File: config.mk
export PLATFORM = asap7
export DESIGN_NAME = regfile_hc_param
export DESIGN_NICKNAME = d
export VERILOG_FILES = /design/src/rtl/regfile_hc_param.sv
export SDC_FILE = /design/constraint.sdc
export NUM_CORES = 2
export LEC_CHECK = 0
export ABC_AREA = 1
export BUFFER_PORTS_ARGS = -buffer_cell BUFx4_ASAP7_75t_R
export CAP_MARGIN = 20
export CORE_MARGIN = 1.2
export CORE_UTILIZATION = 35
export CORNER = TC
export CTS_CLUSTER_SIZE = 20
export DETAILED_ROUTE_END_ITERATION = 8
export PLACE_DENSITY = 0.5
export SLEW_MARGIN = 25
export SYNTH_ARGS = -nofsm -noshare
export SYNTH_HDL_FRONTEND = slang
export SYNTH_SLANG_ARGS = --single-unit
File: constraint.sdc
# times in ps, capacitances in fF
create_clock -name clk -period 280 [get_ports clk]
set_clock_uncertainty 15 [all_clocks]
set_input_delay 14 -clock clk [delete_from_list [all_inputs] [get_ports clk]]
set_output_delay 14 -clock clk [all_outputs]
set_load 0.5 [all_outputs]
File: src/rtl/regfile_hc_param.sv
// regfile_hc_param: parametrised hot/cold integer register file.
// Registers 0..HOT_REGS-1 are always accessible (hot). The rest (cold) need
// cold_en_i=1 to be read or written. Reads are combinational and writes are
// committed on the rising clk edge. Any cold access made without
// authorisation is recorded in a registered error log: a sticky flag, a
// saturating count and the first offending address.
// x0 reads as zero and ignores writes in normal mode. It behaves as a real
// register only while is_16_i=1.
// Optional feature: define RF_BYPASS_EN to forward an accepted write to any
// read port addressing the same register in the same cycle.
module regfile_hc_param #(
    parameter int XLEN      = 64,
    parameter int NREGS     = 32,
    parameter int HOT_REGS  = 16,
    parameter int NUM_RD    = 2,
    parameter int ERR_CNT_W = 8,
    localparam int AW       = $clog2(NREGS)
) (
    input  logic                   clk,
    input  logic                   rst_n,
    input  logic [NUM_RD*AW-1:0]   raddr_i,
    output logic [NUM_RD*XLEN-1:0] rdata_o,
    input  logic [AW-1:0]          waddr_i,
    input  logic [XLEN-1:0]        wdata,
    input  logic                   regwrite,
    input  logic                   is_16_i,
    input  logic                   cold_en_i,
    input  logic                   err_clr_i,
    output logic                   cold_en_err,
    output logic [ERR_CNT_W-1:0]   err_cnt_o,
    output logic [AW-1:0]          err_addr_o
);

    localparam logic [AW-1:0]        HOT_A   = AW'(HOT_REGS);
    localparam logic [AW-1:0]        ZERO_A  = {AW{1'b0}};
    localparam logic [ERR_CNT_W-1:0] CNT_ONE = ERR_CNT_W'(1);
    localparam logic [ERR_CNT_W-1:0] CNT_MAX = {ERR_CNT_W{1'b1}};

    // An address is cold when it lies at or above the hot/cold boundary.
    function automatic logic is_cold(input logic [AW-1:0] a);
        return (a >= HOT_A);
    endfunction

    logic [XLEN-1:0]        r_regs [NREGS];
    logic                   r_err_flag;
    logic [ERR_CNT_W-1:0]   r_err_cnt;
    logic [AW-1:0]          r_err_addr;

    logic                   w_wr_cold;
    logic                   w_wr_ok;
    logic                   w_wr_viol;
    logic [NUM_RD-1:0]      w_rd_viol;
    logic                   w_any_viol;
    logic [AW-1:0]          w_viol_addr;
    logic [NUM_RD*XLEN-1:0] w_rdata;

    // A write is accepted only if it avoids normal-mode x0 and respects the
    // cold authorisation. An unauthorised cold write is a violation.
    assign w_wr_cold  = is_cold(waddr_i);
    assign w_wr_ok    = regwrite
                        && !((waddr_i == ZERO_A) && !is_16_i)
                        && (!w_wr_cold || cold_en_i);
    assign w_wr_viol  = regwrite && w_wr_cold && !cold_en_i;
    assign w_any_viol = w_wr_viol || (|w_rd_viol);

    // Per-port read violations and the prioritised violation address.
    // The loop scans from the highest port down and the write is applied
    // last, so the final winner is the write port, then port 0, 1, ...
    always_comb begin
        w_rd_viol   = {NUM_RD{1'b0}};
        w_viol_addr = ZERO_A;
        for (int k = NUM_RD - 1; k >= 0; k--) begin
            w_rd_viol[k] = is_cold(raddr_i[k*AW +: AW]) && !cold_en_i;
            w_viol_addr  = w_rd_viol[k] ? raddr_i[k*AW +: AW] : w_viol_addr;
        end
        w_viol_addr = w_wr_viol ? waddr_i : w_viol_addr;
    end

    // Combinational read ports with x0 and cold-bank masking.
    always_comb begin
        w_rdata = {(NUM_RD*XLEN){1'b0}};
        for (int k = 0; k < NUM_RD; k++) begin
            if ((raddr_i[k*AW +: AW] == ZERO_A) && !is_16_i) begin
                w_rdata[k*XLEN +: XLEN] = {XLEN{1'b0}};
            end else if (is_cold(raddr_i[k*AW +: AW]) && !cold_en_i) begin
                w_rdata[k*XLEN +: XLEN] = {XLEN{1'b0}};
`ifdef RF_BYPASS_EN
            end else if (w_wr_ok && (raddr_i[k*AW +: AW] == waddr_i)) begin
                w_rdata[k*XLEN +: XLEN] = wdata;
`endif
            end else begin
                w_rdata[k*XLEN +: XLEN] = r_regs[raddr_i[k*AW +: AW]];
            end
        end
    end

    assign rdata_o = w_rdata;

    // Register storage. Reset clears every register, x0 included.
    always_ff @(posedge clk or negedge rst_n) begin
        if (!rst_n) begin
            for (int i = 0; i < NREGS; i++) begin
                r_regs[i] <= {XLEN{1'b0}};
            end
        end else if (w_wr_ok) begin
            r_regs[waddr_i] <= wdata;
        end
    end

    // Error log. A violation in a cycle overrides a simultaneous clear.
    always_ff @(posedge clk or negedge rst_n) begin
        if (!rst_n) begin
            r_err_flag <= 1'b0;
            r_err_cnt  <= {ERR_CNT_W{1'b0}};
            r_err_addr <= ZERO_A;
        end else if (w_any_viol) begin
            r_err_flag <= 1'b1;
            if (err_clr_i) begin
                r_err_cnt <= CNT_ONE;
            end else if (r_err_cnt == CNT_MAX) begin
                r_err_cnt <= CNT_MAX;
            end else begin
                r_err_cnt <= r_err_cnt + CNT_ONE;
            end
            if (err_clr_i || !r_err_flag) begin
                r_err_addr <= w_viol_addr;
            end
        end else if (err_clr_i) begin
            r_err_flag <= 1'b0;
            r_err_cnt  <= {ERR_CNT_W{1'b0}};
            r_err_addr <= ZERO_A;
        end
    end

    assign cold_en_err = r_err_flag;
    assign err_cnt_o   = r_err_cnt;
    assign err_addr_o  = r_err_addr;

endmodule

==> results list <==
- Worst slack, placed: -112.4 ps
* Register bit total from synthesis: between 2,000 and 2,500
* Largest voltage drop on the vdd net: ~8.4 mV
- Derived from the worst setup path, the maximum achievable clock frequency is 2358 MHz.
- Clock tree from TritonCTS: built
* Worst slew slack as a fraction of its limit: 0.2589
- Starting utilization of the core area: 0.3519
- The die is 82.14 µm tall.
- Detailed-route DRC error count: 0
- In this run, the number of DRC markers left after iteration 0 of detailed routing was 3,193.
- Total wire length: 81,810 µm
- Finished Core Util: 0.4212
* Core area: 6323 µm²
- Gate Count Post-Synth: 16,730
- The number of antenna diodes in the final layout is 0.
- STA classifies the critical path startpoint as an input pin.
- The analysis attributes to cell leakage a power of roughly 2100 nW.
* Weighted congestion at the end of routability-driven global placement: 0.6076
* Proportion of layout cells with a drive suffix above 1: 0.2614
- In this design, the stage delay of the slowest critical-path cell is 50 ps.
- STA puts the critical path data required time at 251 ps.
* Final HPWL DP: 59,980 µm
- Along the worst path, the maximum fanout reaches 42.
* Final slew viol count: 0
- STA classifies the critical path endpoint as a primary output.
- The first TritonRoute pass finished after 7 iterations.
- Traced cell by cell, the critical path runs through BUFx12 -> BUFx12f -> BUFx6f -> BUFx24 -> OR2x2 -> AOI21x1 -> OAI21x1 -> NAND3x1 -> OAI21x1 -> NOR2x1 -> BUFx4f.
- Entering global routing, the biggest net connects 85 pins.
* Post-route setup slack: -144.2 ps
- The tree built by TritonCTS fans out to 2,062 sinks.
- Tmin final: 424.2 ps
- For this design, the slowest cell found on the critical path is BUFx12f_ASAP7_75t_R.
- Die Wd: between 80 and 90 µm
- Max-Cap Viols: 0
- For this block, the via count after detailed routing is 181,400.
* Number of cells after detailed placement: 20,650
- In this run, CTS created clock tree buffers numbering 141.
- From synthesis to final layout, the design area changed by 19.69%.
* Final clock period utilization by the worst path: 1.515
- Clock latency on the worst-skew pair: 131 ps
* Most frequent cells in the layout: 3,277 x OAI21x1_ASAP7_75t_R, 2,342 x NAND2x1_ASAP7_75t_R, 2,062 x DFFASRHQNx1_ASAP7_75t_R, 2,062 x TIEHIx1_ASAP7_75t_R, 1,652 x BUFx3_ASAP7_75t_R
- Yosys warnings: 1
- For this run, the total global-route usage over all layers was measured as 0.1398.
- The longest clock path from root to sink contains 4 buffers.
- Among the stages of the critical path, the cell type that occurs most often is OAI21x1_ASAP7_75t_R.
- Count of input and output buffers: approximately 230
- The clock tree synthesis step divided the H-tree into 4 levels.
- Syn_area_per_cell: around 0.13 µm²
- The first global-routing pass estimated 111,100 µm of wire.
- Number of vias per cell: a little over 8
* Count of final setup violators: ~810
* Non-Filler Instances: 21,940
- Leaving out fill and tap cells, the most frequent cell in the layout is OAI21x1_ASAP7_75t_R.
* Vias in the first global route: 147,500
- Unrepaired setup endpoints after global routing: true
- After global routing the overflow that remains totals 0.
- Standard-cell row count: a little under 300
* Area of the die: 6746 µm²
- Data arrives at the worst endpoint at 395 ps.
* Pin slew with the least headroom to its limit: about 240 ps
- Dividing total power by cell area gives a power density of 11,550 nW/µm².
- Root Driver: BUFx16f_ASAP7_75t_R
- I/O Pins: 227
* Clk slew on worst S/H paths: 17 ps
- Sequential cell area fraction in the yosys report: 0.3513
* Mean routed wirelength per cell: 3.729 µm
- Summing every instance area after synthesis gives 2225 µm².
- The setup path with the least slack is of type input pin to primary output.
* Violated checks: setup timing
* Bufs and invs on worst path: 5
- Family with the most delay on the worst path: buffers and inverters
- Number of library cell types mapped by synthesis: 36
* Path type of the worst min-delay path: input pin to async pin
- Count of antenna-violating nets left after detailed routing: 0
- Final #Nets: about 21,000
* Hold violation total from the final report: 0
- Run status: complete, but fails checks
==> where the power goes <==
group / switching, W / leakage [nW] / internal, W
clock network: 0.00361 / 120 / 0.00588
logic: 0.00583 / 1590 / 0.00450
registers: 0.00136 / 363 / 0.00960
==> final timing paths <==
check | slack, ps | cells past startpoint | from | endpoint
setup / recovery | -144 | 11 | raddr_i[0] | rdata_o[49]
hold / removal | 32 | 7 | rst_n | r_regs[1143]
setup reg to reg | 14 | 7 | err_cnt_o[1] | err_cnt_o[3]
hold reg to reg | 41 | 1 | r_regs[1216] | r_regs[1216]
max in group asynchronous | 40 | 8 | rst_n | r_regs[1098]
min in group clk | 36 | 9 | wdata[5] | r_regs[1989]
==> flip-flops by register name, summed over array words and instances, names as in the netlist <==
signal       flops
r_regs        2048
err_cnt_o        8
err_addr_o       5
cold_en_err      1
==> stage by stage <==
stage | setup TNS, ps | power [W] | area [µm²] | hold slack, ps
6_report | -20449 | 0.03077 | 2663 | 32.41
5_1_grt | -17191 | 0.03162 | 2663 | 22.10
4_1_cts | -17802 | 0.03055 | 2639 | 0.2577
3_5_place_dp | -68135 | 0.02054 | 2483 | 40.44
3_3_place_gp | -69056 | 0.02049 | 2483 | 40.62
2_1_floorplan | 0 | 0.01820 | 2315 | -22.16
==> logic make-up (layout without fill, tap and decap cells) <==
family | count (synthesis) | count (layout) | synth area share
AND/OR/NAND/NOR | 5675 | 5675 | 0.2524
AO/OA/AOI/OAI | 6139 | 6139 | 0.3077
XOR/XNOR | 3 | 3 | 0.0002162
flip-flops | 2062 | 2062 | 0.3513
other | 1 | 2062 | 0.00001966
buffers and inverters | 2851 | 4968 | 0.08833
==> timing repair <==
action                                 in CTS  in global routing
hold buffers                              591                  0
endpoints found under the hold margin    4124                  0
pin swaps                                 592                340
resized for setup                         516                198
setup buffers                             292                152
setup endpoints to repair                 142                275
gates cloned                                0                 18
==> worst min-delay path, stage by stage <==
cell and delay (ps):
BUFx2_ASAP7_75t_R 13, BUFx2_ASAP7_75t_R 16, BUFx2_ASAP7_75t_R 17, BUFx12_ASAP7_75t_R 20
BUFx2_ASAP7_75t_R 17, BUFx2_ASAP7_75t_R 54, BUFx10_ASAP7_75t_R 50
==> cell type report <==
type	count	area, µm²
flip-flops and latches	2062	781.7
repair buffers	3474	372.2
multi-input cells	11820	1251
clock buffers	220	73.77
fillers	32940	3659
tie cells	2062	90.19
clock inverters	23	2.624
well taps	1032	30.09
repair inverters	1	0.1895
inverters	1250	61.06
==> layer usage <==
metal | track usage | part of all wire | routed length, µm | vias up
M1 | - | - | - | 60770
M2 | 0.3438 | 0.39 | 31680 | 108300
M3 | 0.2851 | 0.49 | 39900 | 11610
M4 | 0.03484 | 0.11 | 8761 | 720
M5 | 0.01546 | 0.017 | 1403 | 18
M6 | 0 | 0.00023 | 19 | 8
M7 | 0.0006070 | 0.00051 | 42 | -
==> synthesized netlist by cell type, drive strengths merged <==
library cell	instances	area, µm²
NAND2	2354	206.5
AND5	4	0.8165
DFFASRHQN	2062	781.7
AO21	1195	104.5
NOR2	1570	137.8
AND2	772	67.53
TIEHI	1	0.04374
NOR3	1	0.1604
AOI21	1020	119.0
OAI21	3277	382.2
BUF	1601	141.6
OAI22	3	0.4374
OR2	88	7.698
AOI22	48	6.998
INV	1250	54.94
OR4	3	0.3062
AOI211	148	25.89
NAND3	870	139.7
AND4	1	0.1021
AND3	5	0.5540
OR3	7	0.6124
OA21	448	45.72
XOR2	3	0.4811
Power figures use the tool's default switching activity.
